<file path="config.mk">
export PLATFORM = asap7
export DESIGN_NAME = qbert_move_ctrl
export DESIGN_NICKNAME = d
export VERILOG_FILES = /design/src/rtl/qbert_move_ctrl.sv
export SDC_FILE = /design/constraint.sdc
export NUM_CORES = 1
export LEC_CHECK = 0
export BUFFER_PORTS_ARGS = -buffer_cell BUFx2_ASAP7_75t_R
export CORE_MARGIN = 1
export CORE_UTILIZATION = 31
export CORNER = WC
export CTS_BUF_LIST = BUFx16f_ASAP7_75t_R
export DETAILED_ROUTE_END_ITERATION = 10
export GPL_TIMING_DRIVEN = 0
export PLACE_DENSITY = 0.6
export SLEW_MARGIN = 0
export SYNTH_ARGS = -nofsm -noshare
export SYNTH_HDL_FRONTEND = slang
export SYNTH_SLANG_ARGS = --single-unit
</file>
<file path="constraint.sdc">
# times in ps, capacitances in fF
create_clock -name clk -period 1140 [get_ports clk]
set_input_delay 171 -clock clk [delete_from_list [all_inputs] [get_ports clk]]
set_output_delay 171 -clock clk [all_outputs]
set_load 0.5 [all_outputs]
</file>
<file path="src/rtl/qbert_move_ctrl.sv">
// Q*bert jump sequencer: issues one jump at a time to the sprite layer, waits for the
// layer's done_move handshake, then commits the move and updates visited, lives and win state.
module qbert_move_ctrl #(
    parameter int          N_ROWS  = 7,
    parameter int          N_CUBE  = 28,
    parameter int          LIVES   = 3,
    parameter logic [31:0] TIMEOUT = 32'd50_000_000
) (
    input  logic        clk,
    input  logic        reset,
    input  logic        e_start,
    input  logic        dir_valid,
    input  logic [2:0]  dir,
    output logic        dir_ready,
    input  logic        done_move,
    input  logic [2:0]  state_qb,
    output logic [2:0]  e_jump_qb,
    output logic [27:0] position_qb,
    output logic [27:0] e_next_qb,
    output logic        e_bad_jump,
    output logic        e_win_qb,
    output logic [27:0] visited,
    output logic [4:0]  visited_cnt,
    output logic [1:0]  lives,
    output logic        game_over,
    output logic        timeout_err,
    output logic [2:0]  ctrl_state
);

    typedef enum logic [2:0] {
        S_WAIT_START = 3'd0,
        S_READY      = 3'd1,
        S_WAIT_LOW   = 3'd2,
        S_WAIT_HIGH  = 3'd3,
        S_KO_WAIT    = 3'd4,
        S_WIN        = 3'd5,
        S_GAME_OVER  = 3'd6
    } state_t;

    localparam logic [2:0] LAST_ROW = 3'(N_ROWS - 1);
    localparam logic [2:0] QB_IDLE  = 3'b010;
    localparam logic [2:0] QB_KO    = 3'b100;

    state_t      state_q;
    logic [2:0]  r_q, c_q, tr_q, tc_q;
    logic [27:0] pos_q, next_q, vis_q;
    logic [4:0]  cnt_q;
    logic [1:0]  lives_q;
    logic [2:0]  jump_q;
    logic        bad_q, win_q, to_q;
    logic [31:0] wd_q;

    logic [2:0]  tgt_r, tgt_c;
    logic        tgt_off;
    logic [4:0]  tgt_idx;
    logic [27:0] tgt_onehot;
    logic        dir_legal, is_wait, advance, wd_expire;

    // Linear cube index: rows above contribute a triangular number of cubes.
    function automatic logic [4:0] cube_idx(input logic [2:0] row, input logic [2:0] col);
        logic [5:0] tri2;
        tri2 = {3'b000, row} * ({3'b000, row} + 6'd1);
        return tri2[5:1] + {2'b00, col};
    endfunction

    always_comb begin
        tgt_r   = r_q;
        tgt_c   = c_q;
        tgt_off = 1'b0;
        case (dir)
            3'd1: begin
                tgt_r   = r_q + 3'd1;
                tgt_c   = c_q + 3'd1;
                tgt_off = (r_q == LAST_ROW);
            end
            3'd2: begin
                tgt_r   = r_q + 3'd1;
                tgt_off = (r_q == LAST_ROW);
            end
            3'd3: begin
                if (r_q != 3'd0 && c_q < r_q) tgt_r = r_q - 3'd1;
                else                         tgt_off = 1'b1;
            end
            3'd4: begin
                if (r_q != 3'd0 && c_q != 3'd0) begin
                    tgt_r = r_q - 3'd1;
                    tgt_c = c_q - 3'd1;
                end else begin
                    tgt_off = 1'b1;
                end
            end
            default: tgt_off = 1'b1;
        endcase
    end

    assign tgt_idx    = cube_idx(tgt_r, tgt_c);
    assign tgt_onehot = tgt_off ? 28'd0 : (28'd1 << tgt_idx);
    assign dir_legal  = (dir >= 3'd1) && (dir <= 3'd4);

    always_comb begin
        advance = 1'b0;
        case (state_q)
            S_WAIT_START: advance = (state_qb == QB_IDLE);
            S_WAIT_LOW:   advance = !done_move;
            S_WAIT_HIGH:  advance = done_move;
            S_KO_WAIT:    advance = (state_qb == QB_KO);
            default:      advance = 1'b0;
        endcase
    end

    assign is_wait   = (state_q == S_WAIT_START) || (state_q == S_WAIT_LOW) ||
                       (state_q == S_WAIT_HIGH)  || (state_q == S_KO_WAIT);
    assign wd_expire = (wd_q == TIMEOUT - 32'd1);

    always_ff @(posedge clk) begin
        if (reset || e_start) begin
            state_q <= S_WAIT_START;
            r_q     <= 3'd0;
            c_q     <= 3'd0;
            tr_q    <= 3'd0;
            tc_q    <= 3'd0;
            pos_q   <= 28'h1;
            next_q  <= 28'h1;
            vis_q   <= 28'h1;
            cnt_q   <= 5'd1;
            lives_q <= 2'(LIVES);
            jump_q  <= 3'd0;
            bad_q   <= 1'b0;
            win_q   <= 1'b0;
            wd_q    <= 32'd0;
            if (reset) to_q <= 1'b0;
        end else if (is_wait && !advance && wd_expire) begin
            // Layer stopped responding: abandon the jump but keep the position.
            to_q    <= 1'b1;
            jump_q  <= 3'd0;
            bad_q   <= 1'b0;
            wd_q    <= 32'd0;
            state_q <= S_WAIT_START;
        end else begin
            wd_q <= is_wait ? wd_q + 32'd1 : 32'd0;
            case (state_q)
                S_WAIT_START: if (advance) begin
                    state_q <= S_READY;
                    wd_q    <= 32'd0;
                end
                S_READY: if (dir_valid && dir_legal) begin
                    jump_q  <= dir;
                    next_q  <= tgt_onehot;
                    bad_q   <= tgt_off;
                    win_q   <= !tgt_off && !vis_q[tgt_idx] && (cnt_q + 5'd1 == 5'(N_CUBE));
                    tr_q    <= tgt_r;
                    tc_q    <= tgt_c;
                    state_q <= S_WAIT_LOW;
                end
                S_WAIT_LOW: if (advance) begin
                    state_q <= S_WAIT_HIGH;
                    wd_q    <= 32'd0;
                end
                S_WAIT_HIGH: if (advance) begin
                    jump_q <= 3'd0;
                    wd_q   <= 32'd0;
                    if (!bad_q) begin
                        r_q   <= tr_q;
                        c_q   <= tc_q;
                        pos_q <= next_q;
                        vis_q <= vis_q | next_q;
                        if ((vis_q & next_q) == 28'd0 && cnt_q != 5'(N_CUBE))
                            cnt_q <= cnt_q + 5'd1;
                        state_q <= win_q ? S_WIN : S_READY;
                    end else begin
                        lives_q <= (lives_q == 2'd0) ? 2'd0 : lives_q - 2'd1;
                        r_q     <= 3'd0;
                        c_q     <= 3'd0;
                        pos_q   <= 28'h1;
                        next_q  <= 28'h1;
                        state_q <= (lives_q <= 2'd1) ? S_GAME_OVER : S_KO_WAIT;
                    end
                end
                S_KO_WAIT: if (advance) begin
                    bad_q   <= 1'b0;
                    wd_q    <= 32'd0;
                    state_q <= S_WAIT_START;
                end
                default: ;
            endcase
        end
    end

    assign dir_ready   = (state_q == S_READY);
    assign game_over   = (state_q == S_GAME_OVER);
    assign e_jump_qb   = jump_q;
    assign position_qb = pos_q;
    assign e_next_qb   = next_q;
    assign e_bad_jump  = bad_q;
    assign e_win_qb    = win_q;
    assign visited     = vis_q;
    assign visited_cnt = cnt_q;
    assign lives       = lives_q;
    assign timeout_err = to_q;
    assign ctrl_state  = state_q;

endmodule

</file>
<file path="asap7_excerpts/config.mk">
# Some lines of asap7/config.mk
# The design's config.mk overrides what is set with ?=.
export DONT_USE_CELLS          = *x1p*_ASAP7* *xp*_ASAP7*
export DONT_USE_CELLS          += SDF* ICG*
export MIN_ROUTING_LAYER       ?= M2
export MIN_CLK_ROUTING_LAYER   ?= M4
export MAX_ROUTING_LAYER       ?= M7
</file>
<file path="asap7_excerpts/tech.lef">
# Some lines of asap7/lef/asap7_tech_1x_201209.lef
LAYER M1
  TYPE ROUTING ;
  DIRECTION VERTICAL ;
  PITCH 0.036 ;
  WIDTH 0.018 ;
END M1
LAYER M2
  TYPE ROUTING ;
  DIRECTION HORIZONTAL ;
  WIDTH 0.018 ;
  PITCH 0.045 0.036 ;
END M2
LAYER M3
  TYPE ROUTING ;
  DIRECTION VERTICAL ;
  PITCH 0.036 ;
  WIDTH 0.018 ;
END M3
LAYER M4
  TYPE ROUTING ;
  DIRECTION HORIZONTAL ;
  PITCH 0.048 ;
  WIDTH 0.024 ;
END M4
LAYER M5
  TYPE ROUTING ;
  DIRECTION VERTICAL ;
  PITCH 0.048 ;
  WIDTH 0.024 ;
END M5
LAYER M6
  TYPE ROUTING ;
  DIRECTION HORIZONTAL ;
  PITCH 0.064 ;
  WIDTH 0.032 ;
END M6
LAYER M7
  TYPE ROUTING ;
  DIRECTION VERTICAL ;
  PITCH 0.064 ;
  WIDTH 0.032 ;
  TYPE ROUTING ;
  DIRECTION VERTICAL ;
END M7
# Some lines of asap7/lef/asap7sc7p5t_28_R_1x_220121a.lef
SITE asap7sc7p5t
  CLASS CORE ;
  SIZE 0.054 BY 0.270 ;
END asap7sc7p5t
</file>
<file path="asap7_excerpts/setRC.tcl">
# Some lines of asap7/setRC.tcl
# kohm/um and fF/um, for estimates until the routed wires are extracted.
set_layer_rc -layer M2 -resistance 4.62311E-02 -capacitance 1.84542E-01
set_layer_rc -layer M3 -resistance 3.63251E-02 -capacitance 1.53955E-01
set_layer_rc -layer M4 -resistance 2.03083E-02 -capacitance 1.89434E-01
set_layer_rc -layer M5 -resistance 1.93005E-02 -capacitance 1.71593E-01
set_layer_rc -layer M6 -resistance 1.18619E-02 -capacitance 1.76146E-01
set_layer_rc -layer M7 -resistance 1.25311E-02 -capacitance 1.47030E-01
set_wire_rc -signal -resistance 3.23151E-02 -capacitance 1.73323E-01
set_wire_rc -clock -resistance 5.13971E-02 -capacitance 1.44549E-01
</file>
<file path="asap7_excerpts/cells.lib">
/* Excerpt of the cell library that the flow read, with its values unchanged. Cells: for some kinds
   of gate, the type with the most instances after synthesis (run 1). It also covers part of the
   worst setup path after synthesis (run 1). Some of that path's arcs have their delay table, in
   full. Where several tables fit an arc's edges, the slowest sets its delay; tables that set no
   delay on this path are left out. Further tables are examples, with their first few index points
   only. Units and nominal conditions, the same in each file, are given once. Everything else is
   left out. */
/* asap7/lib/NLDM/asap7sc7p5t_AO_RVT_SS_nldm_211120.lib.gz */
library (asap7sc7p5t_AO_RVT_SS_nldm_211120) {
  delay_model : table_lookup;
  capacitive_load_unit (1,ff);
  leakage_power_unit : "1pW";
  time_unit : "1ps";
  voltage_unit : "1V";
  nom_temperature : 100;
  nom_voltage : 0.63;
  operating_conditions (PVT_0P63V_100C) {
    process : 1;
    temperature : 100;
    voltage : 0.63;
  }
  lu_table_template (delay_template_7x7_x1) {
    variable_1 : input_net_transition;
    variable_2 : total_output_net_capacitance;
  }
  cell (AO22x1_ASAP7_75t_R) {
    area : 0.13122;
    pin (Y) {
      direction : output;
      function : "(A1 * A2) + (B1 * B2)";
      max_capacitance : 46.08;
      timing () {
        related_pin : "B1";
        timing_sense : positive_unate;
        timing_type : combinational;
        when : "(!A1 * A2 * B2)";
        cell_fall (delay_template_7x7_x1) {
          index_1 ("5, 10, 20, 40, 80, 160, 320");
          index_2 ("0.72, 1.44, 2.88, 5.76, 11.52, 23.04, 46.08");
          values ( \
            "37.3348, 42.4118, 50.8744, 65.8239, 94.1806, 150.077, 261.527", \
            "38.6059, 43.6592, 52.1315, 67.0825, 95.4325, 151.338, 262.787", \
            "41.4585, 46.5315, 54.9973, 69.9591, 98.3097, 154.228, 265.68", \
            "47.8539, 52.953, 61.3617, 76.3129, 104.683, 160.618, 272.087", \
            "58.5757, 63.8016, 72.3839, 87.403, 115.818, 171.708, 283.161", \
            "73.2411, 78.7312, 87.6876, 102.851, 131.511, 187.557, 298.952", \
            "92.6955, 98.7728, 108.22, 124.109, 152.831, 209.077, 320.967" \
          );
        }
      }
    }
    pin (A1) {
      direction : input;
      capacitance : 0.347415;
      rise_capacitance : 0.347415;
      fall_capacitance : 0.346017;
    }
    pin (A2) {
      direction : input;
      capacitance : 0.380679;
      rise_capacitance : 0.378304;
      fall_capacitance : 0.380679;
    }
    pin (B1) {
      direction : input;
      capacitance : 0.36981;
      rise_capacitance : 0.36981;
      fall_capacitance : 0.365026;
    }
    pin (B2) {
      direction : input;
      capacitance : 0.395381;
      rise_capacitance : 0.395381;
      fall_capacitance : 0.395198;
    }
  }
}
/* asap7/lib/NLDM/asap7sc7p5t_INVBUF_RVT_SS_nldm_220122.lib.gz */
library (asap7sc7p5t_INVBUF_RVT_SS_nldm_211120) {
  power_lut_template (power_template_7x7_x1) {
    variable_1 : input_transition_time;
    variable_2 : total_output_net_capacitance;
  }
  cell (BUFx2_ASAP7_75t_R) {
    area : 0.0729;
    leakage_power () {
      value : 1885.9;
    }
    pin (Y) {
      direction : output;
      function : "A";
      max_capacitance : 92.16;
    }
    pin (A) {
      direction : input;
      capacitance : 0.5065;
      rise_capacitance : 0.5065;
      fall_capacitance : 0.506375;
    }
  }
  cell (INVx1_ASAP7_75t_R) {
    area : 0.04374;
    leakage_power () {
      value : 707.158;
    }
    pin (Y) {
      direction : output;
      function : "!A";
      max_capacitance : 46.08;
      internal_power () {
        related_pin : "A";
        rise_power (power_template_7x7_x1) {
          index_1 ("5, 10");
          index_2 ("0.72, 1.44, 2.88");
          values ( \
            "0.0958784, 0.0973585, 0.0984107", \
            "0.0931376, 0.0952473, 0.0964876" \
          );
        }
      }
    }
    pin (A) {
      direction : input;
      capacitance : 0.578766;
      rise_capacitance : 0.578766;
      fall_capacitance : 0.578112;
    }
  }
}
/* asap7/lib/NLDM/asap7sc7p5t_SEQ_RVT_SS_nldm_220123.lib */
library (asap7sc7p5t_SEQ_RVT_SS_nldm_220123) {
  power_lut_template (passive_power_template_7x1) {
    variable_1 : input_transition_time;
  }
  cell (DFFHQNx1_ASAP7_75t_R) {
    area : 0.2916;
    leakage_power () {
      value : 3148.24;
    }
    pin (QN) {
      direction : output;
      function : "IQN";
      max_capacitance : 46.08;
    }
    pin (CLK) {
      direction : input;
      capacitance : 0.446638;
      rise_capacitance : 0.446567;
      fall_capacitance : 0.446638;
      internal_power () {
        when : "(!D * !QN)";
        fall_power (passive_power_template_7x1) {
          index_1 ("5, 10");
          values ( \
            "0.451302, 0.449199" \
          );
        }
      }
    }
    pin (D) {
      direction : input;
      capacitance : 0.524726;
      rise_capacitance : 0.524726;
      fall_capacitance : 0.518657;
    }
    ff (IQN,IQNN) {
      clocked_on : "CLK";
      next_state : "!D";
    }
  }
}
/* asap7/lib/NLDM/asap7sc7p5t_SIMPLE_RVT_SS_nldm_211120.lib.gz */
library (asap7sc7p5t_SIMPLE_RVT_SS_nldm_211120) {
  lu_table_template (delay_template_7x7_x1) {
    variable_1 : input_net_transition;
    variable_2 : total_output_net_capacitance;
  }
  cell (AND2x2_ASAP7_75t_R) {
    area : 0.08748;
    leakage_power () {
      value : 2258.46;
    }
    pin (Y) {
      direction : output;
      function : "(A * B)";
      max_capacitance : 92.16;
    }
    pin (A) {
      direction : input;
      capacitance : 0.447496;
      rise_capacitance : 0.447496;
      fall_capacitance : 0.437154;
    }
    pin (B) {
      direction : input;
      capacitance : 0.490388;
      rise_capacitance : 0.489888;
      fall_capacitance : 0.490388;
    }
  }
  cell (FAx1_ASAP7_75t_R) {
    area : 0.20412;
    pin (CON) {
      direction : output;
      function : "(!A * !B) + (!A * !CI) + (!B * !CI)";
      max_capacitance : 46.08;
    }
    pin (SN) {
      direction : output;
      function : "(A * B * !CI) + (A * !B * CI) + (!A * B * CI) + (!A * !B * !CI)";
      max_capacitance : 46.08;
      timing () {
        related_pin : "CI";
        timing_sense : non_unate;
        timing_type : combinational;
        cell_rise (delay_template_7x7_x1) {
          index_1 ("5, 10, 20, 40, 80, 160, 320");
          index_2 ("0.72, 1.44, 2.88, 5.76, 11.52, 23.04, 46.08");
          values ( \
            "50.3764, 70.3277, 109.863, 188.761, 346.427, 661.982, 1293.7", \
            "51.789, 71.9044, 111.672, 190.544, 348.219, 663.917, 1295.66", \
            "54.8434, 74.9133, 114.693, 193.98, 351.517, 667.161, 1298.74", \
            "61.2236, 81.4707, 121.712, 200.297, 358.083, 673.52, 1305.38", \
            "71.8063, 93.5418, 134.235, 213.334, 371.028, 686.847, 1318.33", \
            "87.7416, 113.104, 158.398, 240.208, 398.276, 713.487, 1344.76", \
            "109.531, 140.09, 193.148, 287.1, 453.621, 766.657, 1396.63" \
          );
        }
      }
    }
    pin (A) {
      direction : input;
      capacitance : 1.68142;
      rise_capacitance : 1.68142;
      fall_capacitance : 1.67812;
    }
    pin (B) {
      direction : input;
      capacitance : 1.83977;
      rise_capacitance : 1.83875;
      fall_capacitance : 1.83977;
    }
    pin (CI) {
      direction : input;
      capacitance : 1.3961;
      rise_capacitance : 1.3915;
      fall_capacitance : 1.3961;
    }
  }
}
</file>
Yosys cells after proc, flatten, opt, wreduce, memory -nomap -nowiden
Cells that the tools add are included.
Widths: inputs -> output; s select.

cells by class
  add/sub/neg operators = 9
  $mul = 1
  div/mod/pow operators = 0
  $lt $le $gt $ge = 5
  eq/ne operators = 21
  shift operators = 1
  mux-type cells = 39
  bitwise operators = 4
  reductions and logical operators = 39

operators by type and width
  kind                   count
  $mux 28                4
  $mux 32                3
  $pmux 28 s2            1
  $mux 3                 13
  $add 32x1->32 const B  1
  $eq 32x26->1 const B   1
  $and 28x28->28         1
  $logic_not 28->1       1
  $or 28x28->28          1
  $shl 1x5->28 const A   1
  $eq 3x2->1 const B     5
  $eq 3x3->1 const B     5
  $pmux 3 s5             1
  $pmux 3 s2             2
  $reduce_and 3->1       4
  $reduce_and 4->1       3
  $ne 2x2->1 const B     5
  $logic_and 1x1->1      9
  $pmux 3 s3             1
  $mux 1                 8
  $add 3x1->3 const B    2
  $eq 3x1->1 const B     2
  $lt 5x6->1 const B     1
  $mul 3x4->6            1
  other kinds (30)       43

word-level totals
  bits in registers = 144
  latch bits = 0
  bits in writable memories = 0
  ROM bits = 0
  bits of input ports = 11
  memories = 0

Logic depth before layout (Yosys ltp)
Gate-level depths: netlist (run 1).

  word-level depth = 12
  depth in mapped cells = 18
  gate-level depth less buffers = 16

Worst setup path before layout (run 1)
Ideal clock, no wire load.

  path kind = input port to flip-flop
  from = in dir[1]
  to = reg win_q (netlist: e_win_qb)
  setup time = 8.5 ps
  arrival time = 1022.2 ps
  required time = 1131.5 ps
  setup slack = 109.3 ps
  stages = 18
  cells stage by stage = BUFx2 XNOR2x2 OR2x2 AND2x2 OR4x1 BUFx3 AO22x1 FAx1 INVx1 FAx1 INVx1 AND2x2 AO22x1 OA21x2 OR5x1 AO32x1 OA211x2 BUFx2

between the ends
  longest elaborated chain between the ends = 11
  elaborated cells on any way between the ends = 22
  classes of those cells = 2 x add/sub; 1 x mul; 2 x order compare; 4 x eq/ne; 5 x mux; 8 x reduce/logical

ends and longest elaborated chain
  item                                      line  source
  from (decl)                               13    input logic [2:0] dir,
  $eq 3x2->1 or $eq 3x1->1 (tied branches)  70    case (dir)
  $reduce_or 2->1 (no source line)          --
  $pmux 3 s3                                70
  $add 3x1->4                               62    tri2 = {3'b000, row} * ({3'b000, row} + 6'd1);
  $mul 3x4->6                               62
  $add 5x3->5                               63    return tri2[5:1] + {2'b00, col};
  $bmux 1 s5                                150   win_q <= !tgt_off && !vis_q[tgt_idx] && (cnt_q + 5'd1 == 5'(N_CUBE));
  $mux 1 (implied by the code)              150
  $logic_not 1->1                           150
  $logic_and 1x1->1 (2 in series)           150
  to (signal assigned)                      150
  to (decl)                                 50    logic bad_q, win_q, to_q;

Parallel ways exist; a longest one is shown, timed or not. The select of a mux whose other input is x is not followed.
A chain may end at the register's enable or synchronous reset.

Worst setup path in the final report (run 1)
  from = reg r_q[2]
  to = reg win_q (netlist: e_win_qb)

between the ends
  longest elaborated chain between the ends = 12
  elaborated cells on any way between the ends = 24
  classes of those cells = 4 x add/sub; 1 x mul; 1 x order compare; 1 x eq/ne; 10 x mux; 7 x reduce/logical

ends and longest elaborated chain
  item                                             line    source
  from (decl)                                      45      logic [2:0] r_q, c_q, tr_q, tc_q;
  from (signal assigned)                           163     r_q <= tr_q;
  $lt 3x3->1 or $reduce_bool 3->1 (tied branches)  81, 85
  $logic_and 1x1->1 (on tied branches)             81, 85
  $mux 3 (on tied branches)                        81, 85
  $pmux 3 s3                                       70
  $add 3x1->4                                      62
  $mul 3x4->6                                      62
  $add 5x3->5                                      63
  $bmux 1 s5                                       150
  $mux 1 (implied by the code)                     150
  $logic_not 1->1                                  150
  $logic_and 1x1->1 * (2 in series)                150

Mark *: on every way between the ends. The rest lies on a longest branch, timed or not. The select of a mux whose other input is x is not followed.

Cells and area after synthesis (run 1), for the excerpt's cell types
cells by type
  cell                           count  area of all instances (um^2)
  DFFHQNx1                       144    41.990
  INVx1                          129    5.642
  AND2x2                         62     5.424
  BUFx2                          55     4.010
  AO22x1                         16     2.100
  FAx1                           2      0.408
  types not in the excerpt (30)  503    52.707
  total                          911    112.281

Slew, load and delay along the worst setup path after synthesis (run 1)
Ideal clock, no wire load.

start of the path
  path kind = input port to flip-flop
  arrival at the input port = 171.0 ps

arc by arc
  cell     timing arc  transitions   input slew (ps)  fanout  load capacitance (fF)  cell delay (ps)  output arrival (ps)
  BUFx2    A -> Y      rise -> rise  0.0              8       4.77                   34.2             205.2
  XNOR2x2  B -> Y      rise -> fall  39.5             2       1.44                   61.2             266.4
  OR2x2    B -> Y      fall -> fall  19.0             5       3.37                   45.2             311.6
  AND2x2   B -> Y      fall -> fall  27.2             1       0.52                   33.3             344.9
  OR4x1    D -> Y      fall -> fall  11.3             4       2.68                   73.2             418.1
  BUFx3    A -> Y      fall -> fall  42.3             10      7.24                   49.3             467.4
  AO22x1   B2 -> Y     fall -> fall  31.5             1       1.84                   51.2             518.6
  FAx1     B -> CON    fall -> rise  29.2             1       0.58                   36.1             554.7
  INVx1    A -> Y      rise -> fall  53.1             1       1.40                   26.0             580.7
  FAx1     CI -> SN    fall -> rise  27.0             3       1.58                   81.0             661.7
  INVx1    A -> Y      rise -> fall  93.6             7       4.18                   55.1             716.8
  AND2x2   B -> Y      fall -> fall  61.4             4       1.46                   46.9             763.8
  AO22x1   B1 -> Y     fall -> fall  17.0             1       0.53                   39.2             803.0
  OA21x2   B -> Y      fall -> fall  16.0             1       0.43                   25.7             828.8
  OR5x1    D -> Y      fall -> fall  13.7             1       0.43                   68.5             897.3
  AO32x1   A3 -> Y     fall -> fall  22.9             1       0.48                   47.4             944.7
  OA211x2  A2 -> Y     fall -> fall  16.4             1       0.51                   47.6             992.3
  BUFx2    A -> Y      fall -> fall  19.7             1       0.52                   29.9             1022.2

end of the path
  arrival time = 1022.2 ps
  required time = 1131.5 ps
  setup slack = 109.3 ps

==> results of run 1 <==
## cells by family after synthesis
logic type | after synthesis | share of synthesized area (%)
flops | 144 | 37.4
compound gates | 204 | 22.3
buf+inv | 192 | 9.22
xor+xnor | 14 | 2.00
simple gates | 354 | 28.6
fa+ha+maj | 3 | 0.480
## cell type report
cell class	count	area, um2
Clock buffer	18	5.77
Clock inverter	14	2.16
Tap cell	140	4.08
Inverter	129	5.64
Timing Repair Buffer	110	8.02
Sequential cell	144	42.0
Multi-Input combinational cell	575	59.9
Fill cell	1737	226
Buffer	63	4.71
## placed cells by master, fill, tap and decap left out, types with 9 or more instances in the layout
cell | synthesis | final
AND2x2 | 62 | 62
AND3x1 | 61 | 61
AND4x1 | 13 | 13
AO21x1 | 22 | 22
AO22x1 | 16 | 16
AOI21x1 | 19 | 19
BUFx16f | 0 | 18
BUFx2 | 55 | 165
DFFHQNx1 | 144 | 144
INVx1 | 129 | 129
NAND2x1 | 51 | 51
NOR2x1 | 40 | 40
OA211x2 | 19 | 19
OA21x2 | 50 | 50
OAI21x1 | 11 | 11
OAI22x1 | 40 | 40
OR2x2 | 40 | 40
OR3x1 | 52 | 52
OR4x1 | 14 | 14
OR5x1 | 14 | 14
XNOR2x2 | 9 | 9
## flip-flops by register name, summed over array words and instances (netlist names)
register	cells
e_bad_jump	1
tc_q	3
c_q	3
ctrl_state	3
e_win_qb	1
tr_q	3
position_qb	28
lives	2
e_jump_qb	3
e_next_qb	28
visited	28
visited_cnt	5
r_q	3
timeout_err	1
wd_q	32
## stage by stage
| step | cell area (um2) | util, % | setup slack, ps |
|---|---|---|---|
| 3_3_place_gp | 124 | 34.7 | 35.5 |
| 5_1_grt | 132 | 36.9 | 39.4 |
| 2_1_floorplan | 112 | - | 109 |
| 6_report | 132 | 36.9 | 74.0 |
| 3_5_place_dp | 124 | 34.7 | 31.1 |
| 4_1_cts | 132 | 36.9 | 87.0 |
## per-layer routing
metal  routed length, um  up-vias
M1                     -     3349
M2                  1180     4709
M3                  1310      501
M4                   279       62
M5                    58        0
M6                     0        0
M7                     0        -
## critical path, stage by stage (launching register included)
cell      delay [ps]
DFFHQNx1         113
INVx1             76
AO221x1           61
AND4x1            78
OR4x1             60
BUFx3             55
AO22x1            53
FAx1              33
INVx1             26
FAx1              98
INVx1             71
AND2x2            56
AO22x1            44
AND3x1            27
OR5x1             71
AO32x1            50
OA211x2           49
BUFx2             30
## power breakdown
part           switching (mW)  internal [mW]  total (mW)
combinational         0.00725        0.00457      0.0133
sequential           0.000131          0.119       0.119
clock                  0.0607         0.0911       0.152
total                  0.0681          0.214       0.284
## path summary, 6_finish.rpt
path / startpoint / slack, ps / to / cells past startpoint
max: r_q[2] / 74 / e_win_qb / 17
min: lives[1] / 82 / lives[0] / 1
max reg2reg: r_q[2] / 74 / e_win_qb / 17
min reg2reg: lives[1] / 82 / lives[0] / 1
==> flow_summary.toml, run 1 <==
[hold_path]
worst_hold_path_type = "reg2reg"

[clock_tree]
cts_made_buffers = 17
cts_tree = "done"
cts-root-buf = "BUFx16f"
htreeDepth = 4
clock_path_buffers = 2
postCtsSetupRepairBufs = 0
clock-sinks = 144
clk_pin_slew_ps = 19
clock_latency_ps = 86
cts_resized = 0
holdBufCountCts = 0

[layout]
drive_gt1_share_pct = 38.3
antennaDiodeCount = 0
area_delta_synth_final_pct = 17.8
final_nets = 1053
finalNonFillerCells = 1193

[floorplanning]
rows = 70
io_pins = 113
dieArea_um2 = 442
core-area_um2 = 358
dieWidth_um = 21.0
die_h_um = 21.0
initial_core_util_pct = 31.3

[yosys]
ys_warn_count = 1
synthArstFlopShare_pct = 0
syn_nets = 924
synth_cell_types = 36
yosysSeqAreaShare_pct = 37.4
ys_top_cells_by_area = "DFFHQNx1, OAI22x1, INVx1"
syn_inst = 911
ys.flop_type = "DFFHQNx1"
synth_area_um2 = 112
synth_top_area_share_pct = 37.4
synth.most_common_cell = "DFFHQNx1"
synth-seq-cells = 144
synthTopCellsByCount = "DFFHQNx1, INVx1, AND2x2, AND3x1, BUFx2"
syn_area_per_cell_um2 = 0.123
synth_largest_area_cell = "DFFHQNx1"

[grt]
grt_usage_pct = 7.68
grtUsagem2_pct = 18.4
overflow = 0
grt_pass1_wl_um = 4200
grtUsagem4_pct = 2.62
grt_pass1_vias = 7741
grt_max_degree = 17
busiest_layer = "M2"
grt.m3_usage_pct = 14.9

[outcome]
status = "finished clean"

[placement]
dp.cells = 1161
hpwlAfterDp_um = 2190
portBuffers = 110
gp_congestion = 0.579

[detailed_routing]
wl_per_cell_um = 2.37
dr.pass1.iters = 4
num_vias = 8621
wirelength_um = 2830
drt_iter0_drc = 160
drtAntennaViolNets = 0
drc = 0
routed_via_density = 7.23

[sta]
setup_viol = 0
worst_slew_pin_slew_ps = 134
finalMaxSlewViolations = 0
slew_headroom_pct = 58.1
fin_hold_ws_ps = 82.3
min_period_ps = 1066
final.setup_skew_ps = 9.93
tns_ps = 0
period_share_pct = 93.5
fmax_ghz = 0.938
grt_setup_unrepaired = "no"
finalHoldViolCount = 0

[job]
max_cap_violations = 0

[critical_path]
worst_ep_arrival_time_ps = 1141
crit_path_start_kind = "flip-flop"
path_class = "reg2reg"
cp_data_required_time_ps = 1215
cp-end-kind = "flip-flop"
crit_fanout = 10

[pwr]
cellPowerDensity_nw_per_um2 = 2150
power_mw = 0.284
power_leakage_nw = 1950
ir_drop_uv = 1180
No activity file was read; power rests on OpenSTA's default activity.
==> inputs of run 2 (changes only) <==
==> constraint.sdc (replaced) <==
# times in ps, capacitances in fF
create_clock -name clk -period 1060 [get_ports clk]
set_input_delay 159 -clock clk [delete_from_list [all_inputs] [get_ports clk]]
set_output_delay 159 -clock clk [all_outputs]
set_load 0.5 [all_outputs]
==> run 2 against run 1 <==
Effect of this change: sequential share of layout area decreased by 0.052 points; critical endpoint unchanged; clock-buffer cell count unchanged; clock power is 8% higher; flip-flop and latch count is the same; combinational power up 7%; global-route usage unchanged; non-clock buffer count increased by 2; total power grew 7.6%; core utilization rose by 0.061 points; clock skew down 0.27 ps.
==> flow_summary.toml, run 2 (synthesis gave the netlist of run 1 again) <==
[outcome]
status = "finished clean"

[placement]
dpl_cell_area_um2 = 124
dp.cells = 1161
dp_slack_ps = -36.9
gp_congestion = 0.579
portBuffers = 110
hpwlAfterDp_um = 2190

[floorplanning]
io_pins = 113
initial_core_util_pct = 31.3
die_h_um = 21.0
dieArea_um2 = 442
rows = 70
dieWidth_um = 21.0
core-area_um2 = 358

[pwr]
cellPowerDensity_nw_per_um2 = 2310
ir_drop_uv = 1270
power_leakage_nw = 1950
power_mw = 0.306

[detailed_routing]
drc = 0
wirelength_um = 2830
m2_length_um = 1190
m4_length_um = 276
num_vias = 8621
routed_via_density = 7.21
drt_iter0_drc = 151
wl_per_cell_um = 2.37
drtAntennaViolNets = 0
dr_wl_m3_um = 1300
dr.pass1.iters = 4

[sta]
setup_viol = 0
worst_slew_pin_slew_ps = 135
setup_ws_ps = 31.0
grt_setup_unrepaired = "no"
fin_hold_ws_ps = 82.2
period_share_pct = 97.1
slew_headroom_pct = 58.0
final.setup_skew_ps = 9.65
fmax_ghz = 0.972
finalMaxSlewViolations = 0
finalHoldViolCount = 0
tns_ps = 0
min_period_ps = 1029

[critical_path]
slowest_stage = "FAx1"
timing.rr.end = "e_win_qb"
cp-end-kind = "flip-flop"
cpPeakStageDelay_ps = 98
crit_cells = 18
crit_path_start_kind = "flip-flop"
worst_path_most_repeated_cell = "INVx1"
r2r.worst_path.cells = 18
r2r_start = "r_q[0]"
cp_num_buf_inv = 6
path_class = "reg2reg"
critPathTopFamily = "simple AND/OR/NAND/NOR gates"
worst_ep_arrival_time_ps = 1104
crit_fanout = 10
cp_data_required_time_ps = 1135
crit_chain = "BUFx3, INVx1, AO221x1, AND4x1, OR4x1, BUFx3, AO22x1, FAx1, INVx1, FAx1, INVx1, AND2x2, AO22x1, AND3x1, OR5x1, AO32x1, OA211x2, BUFx2"
r2r_slack_ps = 31

[layout]
final_area_um2 = 133
most-common-layout-cells = "BUFx2, DFFHQNx1, INVx1, AND2x2, AND3x1"
finalNonFillerCells = 1195
drive_gt1_share_pct = 38.6
regArea_um2 = 42.0
multi_input_area_um2 = 60.0
final_nets = 1055
regMostFlops = "wd_q"
final_common_cell = "BUFx2"
nFillCells = 1737
antennaDiodeCount = 0
area_delta_synth_final_pct = 18.0
largest_reg_flops = 32
final_util_pct = 37.0

[clock_tree]
clock_path_buffers = 2
clock-sinks = 144
holdBufCountCts = 0
clock_latency_ps = 86
cts_made_buffers = 17
cts_tree = "done"
cts-root-buf = "BUFx16f"
clk_pin_slew_ps = 19
htreeDepth = 4

[hold_path]
whs_path_depth = 1
hp-start = "lives[1]"
worst_hold_path_type = "reg2reg"
min_to = "lives[0]"

[grt]
grt_max_degree = 17
grt_usage_pct = 7.68
grt_pass1_vias = 7741
overflow = 0
grt_pass1_wl_um = 4200

[job]
max_cap_violations = 0
[run 2: worst max path at each step]
stage,from,to,slack [ps]
2_1_floorplan,dir[1],e_win_qb,41
3_3_place_gp,dir[1],e_win_qb,-33
3_5_place_dp,dir[1],e_win_qb,-37
4_1_cts,r_q[2],e_win_qb,7
5_1_grt,r_q[0],e_win_qb,0.8
6_report,r_q[0],e_win_qb,31
[run 2: metal layers]
metal / global-route usage, % / vias up / share of wire [%]
M2: 18.4 / 4706 / 42
M5: 1.52 / 0 / 2.0
M3: 14.9 / 504 / 46
M6: 0 / 0 / 0
M4: 2.62 / 58 / 9.7
M7: 0 / - / 0
M1: - / 3353 / -
[run 2: cell type report]
| type | count | share of cell area [%] |
|---|---|---|
| Buffer | 63 | 3.55 |
| Clock buffer | 18 | 4.36 |
| Sequential cell | 144 | 31.7 |
| Tap cell | 140 | 3.08 |
| Multi-Input combinational cell | 575 | 45.3 |
| Timing Repair Buffer | 112 | 6.16 |
| Clock inverter | 14 | 1.63 |
| Inverter | 129 | 4.27 |
[run 2: worst reg2reg max path, stage delays in order, from the launching register on]
cell and delay (ps):
DFFHQNx1 80, BUFx3 50, INVx1 43, AO221x1 53, AND4x1 49, OR4x1 86
BUFx3 55, AO22x1 55, FAx1 38, INVx1 29, FAx1 99, INVx1 60
AND2x2 53, AO22x1 43, AND3x1 28, OR5x1 71, AO32x1 50, OA211x2 49
BUFx2 30
[run 2: power by group]
group          switching [mW]  internal, mW
logic                 0.00781       0.00491
clock network          0.0655        0.0980
registers            0.000141         0.128
total                  0.0735         0.231
[run 2: timing repair]
item,4_1_cts,5_1_grt
endpoints found under the setup margin,0,1
setup buffers,0,2
gates resized for setup,0,2
==> inputs of run 3 (changes only) <==
--- a/config.mk
+++ b/config.mk
@@ -5,7 +5,7 @@
 export SDC_FILE = /design/constraint.sdc
 export NUM_CORES = 1
 export LEC_CHECK = 0
-export BUFFER_PORTS_ARGS = -buffer_cell BUFx2_ASAP7_75t_R
+export BUFFER_PORTS_ARGS = -buffer_cell BUFx4_ASAP7_75t_R
 export CORE_MARGIN = 1
 export CORE_UTILIZATION = 31
 export CORNER = WC
@@ -13,6 +13,7 @@
 export DETAILED_ROUTE_END_ITERATION = 10
 export GPL_TIMING_DRIVEN = 0
 export PLACE_DENSITY = 0.6
+export RECOVER_POWER = 100
 export SLEW_MARGIN = 0
 export SYNTH_ARGS = -nofsm -noshare
 export SYNTH_HDL_FRONTEND = slang
==> run 3 against run 2 <==
Effect of this change: sequential power about the same; worst setup slack improved by 10 ps; global-route usage increased by 0.14 points; cell area increased by 2.3%; via count decreased by 0.53%; largest power group unchanged.
==> flow_summary.toml, run 3 (synthesis gave the netlist of run 1 again) <==
[critical_path]
slowest_stage = "FAx1"
critPathTopFamily = "compound AO/OA/AOI/OAI gates"
timing.rr.end = "e_win_qb"
worst_ep_arrival_time_ps = 1094
r2r.worst_path.cells = 17
cpPeakStageDelay_ps = 105
worst_path_most_repeated_cell = "BUFx3"
cp_data_required_time_ps = 1135
r2r_start = "r_q[0]"
cp-end-kind = "flip-flop"
crit_fanout = 10
crit_chain = "BUFx3, NOR2x1, AO221x1, AND4x1, OR4x1, BUFx3, AO22x1, FAx1, INVx1, FAx1, BUFx3, BUFx2, OA211x2, OR5x1, AO32x1, OA211x2, BUFx2"
r2r_slack_ps = 41
cp_num_buf_inv = 6
path_class = "reg2reg"
crit_path_start_kind = "flip-flop"

[hold_path]
min_to = "lives[0]"
whs_path_depth = 1
worst_hold_path_type = "reg2reg"
hp-start = "lives[1]"

[layout]
final_nets = 1057
final_common_cell = "DFFHQNx1"
regMostFlops = "wd_q"
largest_reg_flops = 32
antennaDiodeCount = 0
nFillCells = 1719
final_util_pct = 37.8
area_delta_synth_final_pct = 20.7
finalNonFillerCells = 1197
drive_gt1_share_pct = 38.6
most-common-layout-cells = "DFFHQNx1, INVx1, BUFx4, AND2x2, AND3x1"

[detailed_routing]
dr_wl_m3_um = 1320
wl_per_cell_um = 2.37
num_vias = 8575
m4_length_um = 265
routed_via_density = 7.16
drc = 0
m2_length_um = 1190
wirelength_um = 2840
dr.pass1.iters = 4
drt_iter0_drc = 186
drtAntennaViolNets = 0

[floorplanning]
dieWidth_um = 21.0
io_pins = 113
die_h_um = 21.0
dieArea_um2 = 442
rows = 70
core-area_um2 = 358
initial_core_util_pct = 31.3

[pwr]
netSwitchingFraction_pct = 24.2
power_frac_comb_pct = 4.9
ir_drop_uv = 1540
power.internal_mw = 0.226
cellPowerDensity_nw_per_um2 = 2220
power_mw = 0.301
clock_power_share_pct = 52.5
p_seq_share_pct = 42.6
switching_power_mw = 0.0728
power_leakage_nw = 2150

[placement]
portBuffers = 110
gp_congestion = 0.577
hpwlAfterDp_um = 2190
dp.cells = 1161
dp_slack_ps = -32.1

[grt]
grt_usage_pct = 7.82
overflow = 0
grt_pass1_vias = 7809
grt_max_degree = 17
grt_pass1_wl_um = 4290

[sta]
finalHoldViolCount = 0
slew_headroom_pct = 58.7
tns_ps = 0
fmax_ghz = 0.982
final.setup_skew_ps = 8.85
grt_setup_unrepaired = "no"
setup_ws_ps = 41.4
period_share_pct = 96.1
worst_slew_pin_slew_ps = 132
setup_viol = 0
min_period_ps = 1019
finalMaxSlewViolations = 0

[job]
max_cap_violations = 0

[clock_tree]
clk_pin_slew_ps = 18
clock-sinks = 144
cts_tree = "done"
clock_latency_ps = 85
clock_path_buffers = 2
holdBufCountCts = 0
htreeDepth = 4
cts-root-buf = "BUFx16f"
cts_made_buffers = 17

[outcome]
status = "finished clean"
==> run 3: how the worst max path moves through the flow <==
| stage | cells past startpoint | to | start | slack, ps |
|---|---|---|---|---|
| 2_1_floorplan | 18 | e_win_qb | dir[1] | 41 |
| 3_3_place_gp | 18 | e_win_qb | dir[1] | -36 |
| 3_5_place_dp | 18 | e_win_qb | dir[1] | -32 |
| 4_1_cts | 17 | e_win_qb | r_q[2] | 11 |
| 5_1_grt | 17 | e_win_qb | r_q[0] | 3 |
| 6_report | 17 | e_win_qb | r_q[0] | 41 |
==> run 3: final cells by class <==
type	instances	area, um2	area share (%)
Clock buffer	17	5.45	4.02
Multi-Input combinational cell	575	59.9	44.2
Timing Repair Buffer	114	11.5	8.51
Sequential cell	144	42.0	31.0
Tap cell	140	4.08	3.01
Inverter	129	5.66	4.17
Clock inverter	15	2.22	1.63
Buffer	63	4.71	3.47
==> run 3: through the flow <==
stage                     hold slack (ps)  instance area [um2]
after floorplan                      77.8                  112
after global placement               83.3                  128
after detailed placement             85.2                  128
after CTS                            85.1                  135
after global routing                 88.7                  136
final                                84.0                  136
==> run 3: routing by layer <==
layer | vias to the layer above | track usage [%] | share of wire (%)
M2 | 4717 | 18.8 | 42
M3 | 448 | 15.2 | 47
M5 | 0 | 1.48 | 2.0
M7 | - | 0 | 0
M1 | 3356 | - | -
M4 | 54 | 2.58 | 9.3
M6 | 0 | 0 | 0
==> run 3: power by group through the flow <==
stage / sequential [mW] / combinational, mW / clock (mW)
floorplan: 0.132 / 0.0112 / 0
global route: 0.128 / 0.0153 / 0.164
finish: 0.128 / 0.0147 / 0.158
detailed placement: 0.132 / 0.0146 / 0
CTS: 0.128 / 0.0146 / 0.159
global placement: 0.132 / 0.0145 / 0
==> run 3: timing repair <==
item,4_1_cts,5_1_grt
endpoints found under the setup margin,0,1
resized for setup,0,1
endpoints found under the hold margin,0,0
setup buffers,0,4
